`config.mk`:
```
export PLATFORM = ihp-sg13g2
export DESIGN_NAME = fp_result_scoreboard_flat
export DESIGN_NICKNAME = d
export VERILOG_FILES = /design/src/rtl/fp_result_scoreboard_if.sv /design/src/rtl/fp_result_scoreboard.sv /design/src/flat_wrapper.sv
export SDC_FILE = /design/constraint.sdc
export NUM_CORES = 1
export LEC_CHECK = 0
export ABC_AREA = 1
export BUFFER_PORTS_ARGS = -buffer_cell sg13g2_buf_2
export CAP_MARGIN = 25
export CORE_MARGIN = 35
export CORE_UTILIZATION = 55
export DETAILED_ROUTE_END_ITERATION = 8
export PLACE_DENSITY = 0.87
export SKIP_CTS_REPAIR_TIMING = 1
export SLEW_MARGIN = 20
export SYNTH_ARGS = -nofsm -noshare
export SYNTH_HDL_FRONTEND = slang
export SYNTH_SLANG_ARGS = --single-unit
```
`constraint.sdc`:
```
create_clock -name clk -period 2.8 [get_ports clk]
set_input_delay 0.7 -clock clk [delete_from_list [all_inputs] [get_ports clk]]
set_output_delay 0.7 -clock clk [all_outputs]
set_load 0.01 [all_outputs]
```
`src/rtl/fp_result_scoreboard_if.sv`:
```
// Operand/result/flag bundle between the FP mult/div unit environment and its scoreboard.
interface fp_result_scoreboard_if #(
    parameter int W     = 32,
    parameter int CNT_W = 16
);
    logic             en;
    logic             sel;
    logic [W-1:0]     a;
    logic [W-1:0]     b;
    logic [W-1:0]     R;
    logic             io_flag;
    logic             dz_flag;
    logic             clr;
    logic             chk_valid;
    logic             mismatch;
    logic [3:0]       mismatch_code;
    logic [CNT_W-1:0] checked_cnt;
    logic [CNT_W-1:0] err_cnt;
    logic             err_sticky;
    logic [3:0]       first_err_code;

    modport master (
        output en, sel, a, b, R, io_flag, dz_flag, clr,
        input  chk_valid, mismatch, mismatch_code, checked_cnt, err_cnt, err_sticky, first_err_code
    );

    modport slave (
        input  en, sel, a, b, R, io_flag, dz_flag, clr,
        output chk_valid, mismatch, mismatch_code, checked_cnt, err_cnt, err_sticky, first_err_code
    );
endinterface

```
`src/rtl/fp_result_scoreboard.sv`:
```
// Pipelined special-operand checker for the FP mult/div unit: classifies each issued op,
// delays the expectation by the unit latency and compares it with the returned result and flags.
module fp_result_scoreboard #(
    parameter int EXP_W = 8,
    parameter int MAN_W = 23,
    parameter int R_DLY = 23,
    parameter int CNT_W = 16,
    parameter int DAZ   = 0
) (
    input logic                   clk,
    input logic                   arst,
    fp_result_scoreboard_if.slave bus
);
    localparam int W = 1 + EXP_W + MAN_W;
    localparam logic [W-1:0] ONE = {2'b00, {(EXP_W-1){1'b1}}, {MAN_W{1'b0}}};

    typedef enum logic [2:0] {EC_GEN, EC_NAN, EC_INF, EC_ZERO, EC_EXACT} exp_class_t;

    typedef struct packed {
        logic         valid;
        exp_class_t   cls;
        logic [W-1:0] word;
        logic         sign;
        logic         io;
        logic         dz;
    } stage_t;

    logic [EXP_W-1:0] a_exp, b_exp;
    logic [MAN_W-1:0] a_man, b_man;
    logic             a_zero, a_norm, a_inf, a_nan;
    logic             b_zero, b_inf, b_nan;
    logic             s;
    stage_t           cap;
    stage_t           dly [R_DLY];
    stage_t           cmp;
    logic [W-1:0]     r_q;
    logic             io_q, dz_q, r_nan;
    logic [3:0]       code;

    logic             chk_valid_q, mismatch_q, err_sticky_q;
    logic [3:0]       code_q, first_err_q;
    logic [CNT_W-1:0] checked_q, err_q;

    assign a_exp = bus.a[W-2:MAN_W];
    assign a_man = bus.a[MAN_W-1:0];
    assign b_exp = bus.b[W-2:MAN_W];
    assign b_man = bus.b[MAN_W-1:0];
    assign s     = bus.a[W-1] ^ bus.b[W-1];

    // With DAZ a subnormal collapses into the signed-zero class.
    always_comb begin
        a_zero = (a_exp == '0) && ((a_man == '0) || (DAZ != 0));
        a_norm = (a_exp != '0) && (a_exp != '1);
        a_inf  = (a_exp == '1) && (a_man == '0);
        a_nan  = (a_exp == '1) && (a_man != '0);
        b_zero = (b_exp == '0) && ((b_man == '0) || (DAZ != 0));
        b_inf  = (b_exp == '1) && (b_man == '0);
        b_nan  = (b_exp == '1) && (b_man != '0);
    end

    always_comb begin
        cap       = '0;
        cap.valid = bus.en;
        cap.sign  = s;
        cap.cls   = EC_GEN;
        if (a_nan || b_nan) begin
            cap.cls = EC_NAN;
            cap.io  = 1'b1;
        end else if (!bus.sel) begin
            if ((a_inf && b_zero) || (a_zero && b_inf)) begin
                cap.cls = EC_NAN;
                cap.io  = 1'b1;
            end else if (a_inf || b_inf) begin
                cap.cls = EC_INF;
            end else if (a_zero || b_zero) begin
                cap.cls = EC_ZERO;
            end else if (bus.b == ONE && a_norm) begin
                cap.cls  = EC_EXACT;
                cap.word = bus.a;
            end
        end else begin
            if ((a_zero && b_zero) || (a_inf && b_inf)) begin
                cap.cls = EC_NAN;
                cap.io  = 1'b1;
            end else if (!a_inf && !a_zero && b_zero) begin
                cap.cls = EC_INF;
                cap.dz  = 1'b1;
            end else if (a_zero) begin
                cap.cls = EC_ZERO;
            end else if (a_inf) begin
                cap.cls = EC_INF;
            end else if (b_inf) begin
                cap.cls = EC_ZERO;
            end else if (a_norm && bus.a == bus.b) begin
                cap.cls  = EC_EXACT;
                cap.word = ONE;
            end else if (bus.b == ONE) begin
                cap.cls  = EC_EXACT;
                cap.word = bus.a;
            end
        end
        if (cap.cls == EC_INF) cap.word = {s, {EXP_W{1'b1}}, {MAN_W{1'b0}}};
        if (cap.cls == EC_ZERO) cap.word = {s, {(W-1){1'b0}}};
        if (cap.cls == EC_EXACT) cap.sign = cap.word[W-1];
    end

    always_ff @(posedge clk) begin
        if (arst) begin
            for (int i = 0; i < R_DLY; i++) dly[i] <= '0;
            cmp  <= '0;
            r_q  <= '0;
            io_q <= 1'b0;
            dz_q <= 1'b0;
        end else begin
            dly[0] <= cap;
            for (int i = 1; i < R_DLY; i++) dly[i] <= dly[i-1];
            cmp  <= dly[R_DLY-1];
            r_q  <= bus.R;
            io_q <= bus.io_flag;
            dz_q <= bus.dz_flag;
        end
    end

    assign r_nan = (r_q[W-2:MAN_W] == '1) && (r_q[MAN_W-1:0] != '0);

    always_comb begin
        code = '0;
        if (cmp.valid) begin
            case (cmp.cls)
                EC_NAN:   code[0] = !r_nan;
                EC_GEN:   code[1] = r_q[W-1] != cmp.sign;
                EC_EXACT: begin
                    code[0] = r_q[W-2:0] != cmp.word[W-2:0];
                    code[1] = r_q[W-1] != cmp.word[W-1];
                end
                default:  begin
                    code[0] = r_q[W-2:0] != cmp.word[W-2:0];
                    code[1] = r_q[W-1] != cmp.sign;
                end
            endcase
            code[2] = io_q != cmp.io;
            code[3] = dz_q != cmp.dz;
        end
    end

    // clr wins over a coincident result: the pulse still shows, the counters do not move.
    always_ff @(posedge clk) begin
        if (arst) begin
            chk_valid_q  <= 1'b0;
            mismatch_q   <= 1'b0;
            code_q       <= '0;
            checked_q    <= '0;
            err_q        <= '0;
            err_sticky_q <= 1'b0;
            first_err_q  <= '0;
        end else begin
            chk_valid_q <= cmp.valid;
            mismatch_q  <= |code;
            code_q      <= code;
            if (bus.clr) begin
                checked_q    <= '0;
                err_q        <= '0;
                err_sticky_q <= 1'b0;
                first_err_q  <= '0;
            end else begin
                if (cmp.valid && checked_q != '1) checked_q <= checked_q + CNT_W'(1);
                if ((|code) && err_q != '1) err_q <= err_q + CNT_W'(1);
                if ((|code) && !err_sticky_q) begin
                    err_sticky_q <= 1'b1;
                    first_err_q  <= code;
                end
            end
        end
    end

    assign bus.chk_valid      = chk_valid_q;
    assign bus.mismatch       = mismatch_q;
    assign bus.mismatch_code  = code_q;
    assign bus.checked_cnt    = checked_q;
    assign bus.err_cnt        = err_q;
    assign bus.err_sticky     = err_sticky_q;
    assign bus.first_err_code = first_err_q;
endmodule

```
`src/flat_wrapper.sv`:
```
// flat-port wrapper written by rule: the top's interface ports become plain ports
module fp_result_scoreboard_flat 
#(
    parameter int EXP_W = 8,
    parameter int MAN_W = 23,
    parameter int R_DLY = 23,
    parameter int CNT_W = 16,
    parameter int DAZ   = 0
)
  (clk, arst, bus_en, bus_sel, bus_a, bus_b, bus_R, bus_io_flag, bus_dz_flag, bus_clr, bus_chk_valid, bus_mismatch, bus_mismatch_code, bus_checked_cnt, bus_err_cnt, bus_err_sticky, bus_first_err_code);
  fp_result_scoreboard_if #(.W(32), .CNT_W(CNT_W)) bus_i ();
  input logic clk;
  input logic arst;
  input wire logic [$bits(bus_i.en)-1:0] bus_en;
  input wire logic [$bits(bus_i.sel)-1:0] bus_sel;
  input wire logic [$bits(bus_i.a)-1:0] bus_a;
  input wire logic [$bits(bus_i.b)-1:0] bus_b;
  input wire logic [$bits(bus_i.R)-1:0] bus_R;
  input wire logic [$bits(bus_i.io_flag)-1:0] bus_io_flag;
  input wire logic [$bits(bus_i.dz_flag)-1:0] bus_dz_flag;
  input wire logic [$bits(bus_i.clr)-1:0] bus_clr;
  output wire logic [$bits(bus_i.chk_valid)-1:0] bus_chk_valid;
  output wire logic [$bits(bus_i.mismatch)-1:0] bus_mismatch;
  output wire logic [$bits(bus_i.mismatch_code)-1:0] bus_mismatch_code;
  output wire logic [$bits(bus_i.checked_cnt)-1:0] bus_checked_cnt;
  output wire logic [$bits(bus_i.err_cnt)-1:0] bus_err_cnt;
  output wire logic [$bits(bus_i.err_sticky)-1:0] bus_err_sticky;
  output wire logic [$bits(bus_i.first_err_code)-1:0] bus_first_err_code;
  assign bus_i.en = bus_en;
  assign bus_i.sel = bus_sel;
  assign bus_i.a = bus_a;
  assign bus_i.b = bus_b;
  assign bus_i.R = bus_R;
  assign bus_i.io_flag = bus_io_flag;
  assign bus_i.dz_flag = bus_dz_flag;
  assign bus_i.clr = bus_clr;
  assign bus_chk_valid = bus_i.chk_valid;
  assign bus_mismatch = bus_i.mismatch;
  assign bus_mismatch_code = bus_i.mismatch_code;
  assign bus_checked_cnt = bus_i.checked_cnt;
  assign bus_err_cnt = bus_i.err_cnt;
  assign bus_err_sticky = bus_i.err_sticky;
  assign bus_first_err_code = bus_i.first_err_code;
  fp_result_scoreboard #(.EXP_W(EXP_W), .MAN_W(MAN_W), .R_DLY(R_DLY), .CNT_W(CNT_W), .DAZ(DAZ)) u_core (.clk(clk), .arst(arst), .bus(bus_i));
endmodule
```
### Word level (Yosys, flattened, before mapping)

Memory sizes are Yosys's and may differ from the RTL's. A register that Yosys moved wholly into a read port is not among the register bits.
Index checks and enable logic that the tools add are counted.

| cells by class | value |
|---|---|
| add/subtract/negate cells | 2 |
| equality and inequality tests | 18 |
| mux-type cells | 62 |
| bitwise logic cells | 24 |
| reductions and logical operators | 39 |

Operator list:

| cell | number |
|---|---|
| $mux 39 | 23 |
| $mux 32 | 11 |
| $mux 35 | 4 |
| $reduce_bool 23->1 | 3 |
| $logic_not 23->1 | 2 |
| $add 16x1->16 const B | 2 |
| $eq 32x30->1 const B | 1 |
| $eq 32x32->1 | 1 |
| $ne 16x16->1 const B | 2 |
| $ne 31x31->1 | 1 |
| $mux 3 | 9 |
| $eq 8x8->1 const B | 3 |
| $or 1x1->1 | 23 |
| $logic_and 1x1->1 | 19 |
| $logic_not 8->1 | 2 |
| $mux 1 | 12 |
| $ne 8x8->1 const B | 1 |
| $reduce_bool 8->1 | 1 |
| $eq 3x2->1 const B | 2 |
| $eq 3x3->1 const B | 2 |
| $logic_or 1x1->1 | 5 |
| $logic_not 1->1 | 4 |
| $mux 4 | 1 |
| $ne 1x1->1 | 4 |
| 6 further kinds | 7 |

| storage, ports and cells | value |
|---|---|
| flip-flop bits (word level) | 77 |
| bits in writable memories | 897 |
| input port bits | 103 |
| output and inout bits | 43 |
| word-level logic and storage cells | 156 |
| memories kept | 1 |

Memory list:

| name | words | width | read ports | clocked after Yosys merged registers in | wr ports | line | source |
|---|---|---|---|---|---|---|---|
| u_core.dly | 23 | 39 | 23 | 1 | 23 | fp_result_scoreboard.sv:34 | `stage_t dly [R_DLY];` |

### Logic depth before layout (Yosys ltp)

Gate-level depths: netlist (run 1).

| logic depth | value |
|---|---|
| word-level depth | 16 |
| depth in mapped cells | 17 |
| gate-level depth less buffers | 15 |

### Worst setup path after synthesis (run 1)

No wires, ideal clock.

| timing path | value |
|---|---|
| path kind | input-to-reg |
| from | in bus_b[15] |
| to | mem u_core.dly[0][26] (netlist bit) |
| setup time | 123 ps |
| arrival | 1867 ps |
| data required time | 2677 ps |
| setup slack | 810 ps |
| stages | 14 |
| path buffers | 2 |
| cells stage by stage | buf_1 -> nor3_1 -> nor2b_1 -> nand3_1 -> nand2b_1 -> nand2_1 -> nand2_2 -> inv_4 -> nand2_1 -> nor2b_2 -> nand3_1 -> buf_2 -> nand2_1 -> nor2b_1 |

RTL lines:

| element | line | source |
|---|---|---|
| start: declaration | flat_wrapper.sv:17 | `input wire logic [$bits(bus_i.b)-1:0] bus_b;` |
| end: declaration | fp_result_scoreboard.sv:34 |  |

### Worst setup path after layout (run 1)

| timing path | value |
|---|---|
| from | reg u_core.err_q[0], in the netlist u_core.bus.err_cnt[0] |
| to | reg u_core.err_q[12], in the netlist u_core.bus.err_cnt[12] |

| on the way | value |
|---|---|
| cells in the longest elaborated chain, start to end | 2 |
| elaborated cells between the ends (all ways) | 3 |
| classes of those cells | add/sub: 1; eq/ne: 1; reduce/logical: 1 |

RTL lines:

| element | line | source |
|---|---|---|
| start: declaration | fp_result_scoreboard.sv:42 | `logic [CNT_W-1:0] checked_q, err_q;` |
| start signal: assignment | fp_result_scoreboard.sv:167 | `if ((\|code) && err_q != '1) err_q <= err_q + CNT_W'(1);` |
| branches (longest 2 deep; another with $add 16x1->16) | -- |  |

Several ways; the timed one is not identified.
A chain may end at the register's enable or synchronous reset.

==> results of run 1 <==
Yosys cell counts, types with 17 or more instances:
cell / n / area share (%)
dfrbpq_1: 1013 / 77
nor2b_1: 952 / 13
buf_1: 123 / 1.4
nand2_1: 114 / 1.3
inv_1: 87 / 0.73
nor2_1: 60 / 0.67
nand3_1: 49 / 0.69
nor3_1: 43 / 0.60
xnor2_1: 43 / 0.96
a21oi_1: 30 / 0.42
nand4_1: 22 / 0.37
nand2_2: 18 / 0.30
xor2_1: 17 / 0.38
final cells by class:
cell class / count / share of cell area [%]
Tie cell: 1013 / 9.017
Timing Repair Buffer: 325 / 3.269
Multi-Input combinational cell: 1437 / 16.36
Sequential cell: 1013 / 60.87
Inverter: 90 / 0.6120
Clock buffer: 178 / 9.876
state kept, by name, summed over array words and instances (netlist names), 4 cells and up:
register                   cells
u_core.dly                   897
u_core.bus.checked_cnt        16
u_core.cmp                    39
u_core.bus.first_err_code      4
u_core.bus.mismatch_code       4
u_core.r_q                    32
u_core.bus.err_cnt            16
worst max-delay path by stage:
stage,from,to,slack (ns)
after detailed placement,bus_b[16],u_core.dly[0][13]$_SDFF_PP0_,0.39
after global placement,bus_b[16],u_core.dly[0][17]$_SDFF_PP0_,0.45
after floorplan,bus_b[15],u_core.dly[0][26]$_SDFF_PP0_,0.81
after global routing,u_core.bus.err_cnt[0]$_SDFFE_PP0P_,u_core.bus.err_cnt[12]$_SDFFE_PP0P_,0.35
after CTS,u_core.bus.err_cnt[0]$_SDFFE_PP0P_,u_core.bus.err_cnt[12]$_SDFFE_PP0P_,0.62
final,u_core.bus.err_cnt[0]$_SDFFE_PP0P_,u_core.bus.err_cnt[12]$_SDFFE_PP0P_,0.57
routing by layer:
metal | wire, µm | up-vias
Metal5 | 8 | -
Metal4 | 2486 | 2
Metal3 | 26790 | 385
Metal2 | 61870 | 8069
Metal1 | - | 10929
stage by stage:
| stage | utilization, % | cell area [µm²] | cells |
|---|---|---|---|
| after global placement | 63.02 | 73480 | 3878 |
| after global routing | 69.93 | 81530 | 4056 |
| final | 69.93 | 81530 | 4056 |
| after detailed placement | 63.02 | 73480 | 3878 |
| after CTS | 69.93 | 81530 | 4056 |
| after floorplan | - | 72050 | 3696 |
kinds of logic (layout without fill, tap and decap cells):
logic type	Yosys count	count (layout)	share of synthesized area (%)
other	1	1013	0.01122
xor gates and xnor gates	60	60	1.346
DFF	1013	1013	76.69
AOI/OAI and AO/OA	66	66	1.071
and+or+nand+nor	1311	1311	18.20
buffers and inverters	233	593	2.681
power by group through the flow:
stage	registers [mW]	logic (mW)	clock network [mW]
2_1_floorplan	19.8	0.335	0
3_3_place_gp	19.8	0.473	0
3_5_place_dp	19.8	0.484	0
4_1_cts	19.7	0.495	13.6
5_1_grt	19.6	0.624	14.1
6_report	19.7	0.549	13.5
worst max-delay path, delay by kind of cell, from the launching register on:
kind	cells	cell delay [ns]
AOI/OAI and AO/OA	1	0.08
and+or+nand+nor	9	1.58
buffers and inverters	1	0.20
DFF	1	0.24
==> qor.txt, run 1 <==
Worst Hold Launch - u_core.dly[16][30]$_SDFF_PP0_
critical path peak fanout - 7
vias per cell - 4.779
Final Max Tran Viols - 0
total power - 33.66 mW
sequential share of the synthesized area - 76.69%
Critical Path, Cell by Cell - nand2_2, nor3_2, nand4_1, nor3_2, nand3_1, nor3_2, nand3_1, nand2_2, buf_1, nand2_2, a21oi_2
Hold WS - 0.2513 ns
setup TNS - 0 ns
core area - 116600 µm²
vias in the first global route - 20205
Routed Antenna Nets - 0
Hold WC Path Type - reg2reg
global-route usage over all layers - 6.931%
wire length per cell - 22.47 µm
synth unique cells - 34
clock power share - 40.0%
R2R Setup Slk - 0.57 ns
Post-DP HPWL - 55.48 mm
H-tree Lvls - 5
routing usage on Metal4 - 0.2611%
CP startpoint kind - flip-flop
Root Buffer - buf_16
WS Path Type - reg2reg
Leak Pwr - 2847 nW
TritonCTS Buffers - 176
Ys Warns - 1
initial antenna violation count - 0
Worst EP arrival - 2.49 ns
reg2reg start - u_core.bus.err_cnt[0]$_SDFFE_PP0P_
switching pwr - 4.665 mW
status - finished, violations left
die area - 170600 µm²
post-layout minimum cycle time - 2.234 ns
Required @ worst endpoint - 3.06 ns
synthesized instance count - 2684
Clk Latency, worst-skew pair - 0.40 ns
predominant post-synthesis flop cell - dfrbpq_1
peak supply drop - 12240 µV
Initial Util - 55.50%
# DRC - 0
WL final - 91.15 mm
area grow syn2layout - 26.00%
clock tree from TritonCTS - built
most used routing layer - Metal2
R2R cell count - 11
DRT iter0 DRCs - 1070
I/O Pins - 146
clock-pin transition on the worst setup and hold timing paths - 0.02 ns
Final Hold Viols - 0
largest net degree at the start of global routing - 17
tap cells - 0
post-route clock period utilization - 79.79%
post-synthesis cell area - 64710 µm²
Worst Hold Path EP - u_core.dly[17][30]$_SDFF_PP0_
GP Congestion - 0.5467
nets@finish - 4159
# fillers - 4372
clk sinks - 1013
fmax - 447.6 MHz
R2R Path End - u_core.bus.err_cnt[12]$_SDFFE_PP0P_
GRT Metal3 Usage - 7.503%
most frequent cells in the layout - 1013 x dfrbpq_1, 1013 x tiehi, 952 x nor2b_1
area of the multi-input gates - 13340 µm²
Least-Margin Pin Slew - 0.3465 ns
PD cells - 412.8 nW/µm²
# setup viols final - 0
deepest clock path buffer count - 4
Seq pwr share - 58.4%
synthesized area per cell - 24.11 µm²
Port Buffer Count - 145
Metal2 Track Usage GR - 21.37%
Sw Share - 13.86%
Worst path slowest cell - nand4_1
via count - 19385
share of post-route cells with drive strength above 1 - 9.492%
Worst path max stage delay - 0.31 ns
pre-CTS WS - 0.3878 ns
first-pass GRT wire length - 143.2 mm
register area - 49630 µm²
total gr overflow - 0
die width - 413 µm
FF+latch count, synth - 1013
Clock Skews - 0.009318 ns
max-fanout violation count - 1
Max Cap Violations - 0
minimum setup slack in the final design - 0.5659 ns
RSZ-0062 raised after global routing - no
row count - 90
hold depth - 1
Pre-Repair DR Iteration Count - 5
failing checks - max-fanout violations
die height - 413 µm
power share of the combinational group - 1.6%
Slew HR - 86.18%
Worst Setup End Kind - flip-flop
Int Power - 28.99 mW
ant diodes - 0
(Power assumes the default switching activity.)
==> inputs of run 2 (changes only) <==
- ABC_AREA: 1 -> 0
- CORE_UTILIZATION: 55 -> 53
- PLACE_DENSITY: 0.87 -> 0.88
- clock period: 2.8 -> 2 ns (I/O delays scaled with it)
==> run 2 against run 1 <==
Net effect:
- the flow still finishes with violations (max-fanout violations)
- fmax grew 20%
- area after synthesis shrank 2.2%
- cell count shrank 3.7%
- sequential share of layout area is 0.57 points higher
- die area rose by 1.3%
- count of clock-buffer cells in the layout unchanged
- combinational power up 39%
- sequential power grew 40%
- non-clock buffer count is 32 higher
- global-route usage is 0.40 points higher
- sequential cell count did not move
- largest cell class unchanged
==> qor.txt, run 2 <==
status - finished, violations left
failing checks - max-fanout violations
wire length per cell - 25.04 µm (+11%)
Critical Path, Cell by Cell - nor4_1, and4_1, a22oi_1, and2_1, a21o_1, buf_1, nor4_1, mux2_1
Final Util - 68.80% (-1.1 points)
Worst path slowest cell - nor4_1
clock-pin transition on the worst setup and hold timing paths - 0.02 ns (about the same)
Worst EP arrival - 2.13 ns (-0.36 ns)
Reg with most FFs - u_core.dly
Hold WC Path Type - reg2reg
area grow syn2layout - 27.59%
tap cells - 0 (unchanged)
Ys Warns - 1 (unchanged)
predominant post-synthesis flop cell - dfrbpq_1
row count - 90 (unchanged)
Synth top area share - 78.38% (+1.7 points)
Clk Latency, worst-skew pair - 0.40 ns (about the same)
minimum setup slack in the final design - 0.1427 ns (-0.4232 ns)
most frequent CP cell - nor4_1
pre-CTS WS - -0.09879 ns (-0.4866 ns)
largest net degree at the start of global routing - 17 (unchanged)
cell taking the most area after synthesis - dfrbpq_1
setup TNS - 0 ns (unchanged)
Hold WS - 0.2488 ns (-0.002509 ns)
Max Cap Violations - 0 (unchanged)
clock tree from TritonCTS - built
Worst Setup End Kind - flip-flop
Clock Skews - 0.01033 ns (+0.001012 ns)
synthesized instance count - 2481 (-7.6%)
WS Path Type - reg2reg
routed length on Metal2 - 65.38 mm (+5.7%)
Required @ worst endpoint - 2.27 ns (-0.79 ns)
first-pass GRT wire length - 150.1 mm (+4.8%)
Slew HR - 86.82% (+0.64 points)
via count - 19386 (+0.0052%)
vias in the first global route - 20174 (-0.15%)
H-tree Lvls - 5 (unchanged)
# setup viols final - 0 (unchanged)
Metal4 wire length - 3.323 mm (+34%)
share of post-route cells with drive strength above 1 - 9.068% (-0.42 points)
peak supply drop - 8858 µV (-28%)
DRT iter0 DRCs - 1021 (-4.6%)
WL Metal3 - 29.01 mm (+8.3%)
Top delay family on crit path - simple AND/OR/NAND/NOR gates
initial antenna violation count - 0 (unchanged)
WL final - 97.74 mm (+7.2%)
most frequent cells in the layout - 1013 x dfrbpq_1, 1013 x tiehi, 937 x nor2b_1
Final Max Tran Viols - 0 (unchanged)
nets@finish - 4007 (-3.7%)
synthesized area per cell - 25.52 µm² (+5.9%)
CP bufs+invs - 1 (unchanged)
# DRC - 0 (unchanged)
Largest register FFs - 897 (unchanged)
RSZ-0062 raised after global routing - no
post-route clock period utilization - 92.86% (+13 points)
Synth top cells by count - 1013 x dfrbpq_1, 937 x nor2b_1, 117 x buf_1
Leak Pwr - 2978 nW (+4.6%)
I/O Pins - 146 (unchanged)
die height - 415.6 µm (+0.64%)
ant diodes - 0 (unchanged)
# fillers - 4252 (-2.7%)
FF+latch count, synth - 1013 (unchanged)
critical path peak fanout - 6 (-1)
Initial Util - 53.93% (-1.6 points)
die width - 415.6 µm (+0.64%)
total gr overflow - 0 (unchanged)
PD cells - 584.9 nW/µm² (+42%)
clk sinks - 1013 (unchanged)
global-route usage over all layers - 7.333% (+0.40 points)
TritonCTS Buffers - 176 (unchanged)
most frequent cell after synthesis - dfrbpq_1
fmax - 538.4 MHz (+20%)
total power - 47.25 mW (+40%)
deepest clock path buffer count - 4 (unchanged)
Post-DP HPWL - 56.80 mm (+2.4%)
top cells by area, synth - dfrbpq_1 78%, nor2b_1 13%, buf_1 1.3%
Largest regs - u_core.dly (897), u_core.cmp (39), u_core.r_q (32)
Pre-Repair DR Iteration Count - 5 (unchanged)
sequential share of the synthesized area - 78.38% (+1.7 points)
Worst path max stage delay - 0.27 ns (-0.04 ns)
Final Hold Viols - 0 (unchanged)
Least-Margin Pin Slew - 0.3305 ns (-0.01603 ns)
core area - 117400 µm² (+0.70%)
Routed Antenna Nets - 0 (unchanged)
vias per cell - 4.966 (+3.9%)
Port Buffer Count - 145 (unchanged)
GP Congestion - 0.5353 (-2.1%)
max-fanout violation count - 1 (unchanged)
post-layout minimum cycle time - 1.857 ns (-0.3768 ns)
synth unique cells - 35 (+2.9%)
die area - 172700 µm² (+1.3%)
post-synthesis cell area - 63310 µm² (-2.2%)
CP startpoint kind - flip-flop
Root Buffer - buf_16
[run 2: cell types whose count changed in the layout (fill, tap and decap cells not counted), sizes merged, moves of 29 or more]
cell / delta
nand2: -99
inv: -73
nor3: -39
nand3: -33
buf: +32
and2: +29
[run 2: kinds of logic (layout without fill, tap and decap cells)]
family | count (synthesis) | in the layout | share of synthesized area [%]
AND/OR/NAND/NOR | 1182 | 1182 | 17.08
flip-flops | 1013 | 1013 | 78.38
buffers and inverters | 141 | 552 | 1.651
XOR/XNOR | 82 | 82 | 1.880
AO/OA/AOI/OAI | 59 | 59 | 0.9055
multiplexers | 3 | 3 | 0.08884
other | 1 | 1013 | 0.01146
[run 2: report_power, final]
part | switching [mW] | internal [mW]
Clock | 6.05 | 12.9
Sequential | 0.0209 | 27.5
Combinational | 0.583 | 0.182
[run 2: final cells by class]
cell class | count | area, µm² | area share, %
multi-input cells | 1326 | 12660 | 15.67
clock buffers | 178 | 8052 | 9.968
tie cells | 1013 | 7352 | 9.101
repair buffers | 357 | 3001 | 3.715
flip-flops and latches | 1013 | 49630 | 61.43
inverters | 17 | 92.53 | 0.1146
[run 2: path summary, 6_finish.rpt]
path	endpoint	start	cells after the start	slack (ns)
worst min-delay path	u_core.dly[2][0]$_SDFF_PP0_	u_core.dly[1][0]$_SDFF_PP0_	1	0.25
worst max-delay path	u_core.bus.err_cnt[7]$_SDFFE_PP0P_	u_core.r_q[22]$_SDFF_PP0_	8	0.14
worst min register to register	u_core.dly[2][0]$_SDFF_PP0_	u_core.dly[1][0]$_SDFF_PP0_	1	0.25
worst max register to register	u_core.bus.err_cnt[7]$_SDFFE_PP0P_	u_core.r_q[22]$_SDFF_PP0_	8	0.14
[run 2: worst register-to-register path: stages (launching register included)]
cell	delay [ns]
dfrbpq_1	0.19
nor4_1	0.27
and4_1	0.22
a22oi_1	0.15
and2_1	0.16
a21o_1	0.21
buf_1	0.13
nor4_1	0.19
mux2_1	0.22
[run 2: per-stage QoR]
| step | cells | cell area [µm²] |
|---|---|---|
| 6_report | 3904 | 80780 |
| 5_1_grt | 3904 | 80780 |
| 3_3_place_gp | 3725 | 72700 |
| 4_1_cts | 3904 | 80760 |
| 3_5_place_dp | 3726 | 72710 |
| 2_1_floorplan | 3493 | 70660 |
[run 2: layer usage]
layer	track usage (%)	vias to the layer above	share of wire, %
Metal4	0.3032	2	3.4
Metal1	-	10516	-
Metal5	0	-	0.037
Metal3	7.823	420	30
Metal2	22.75	8448	67
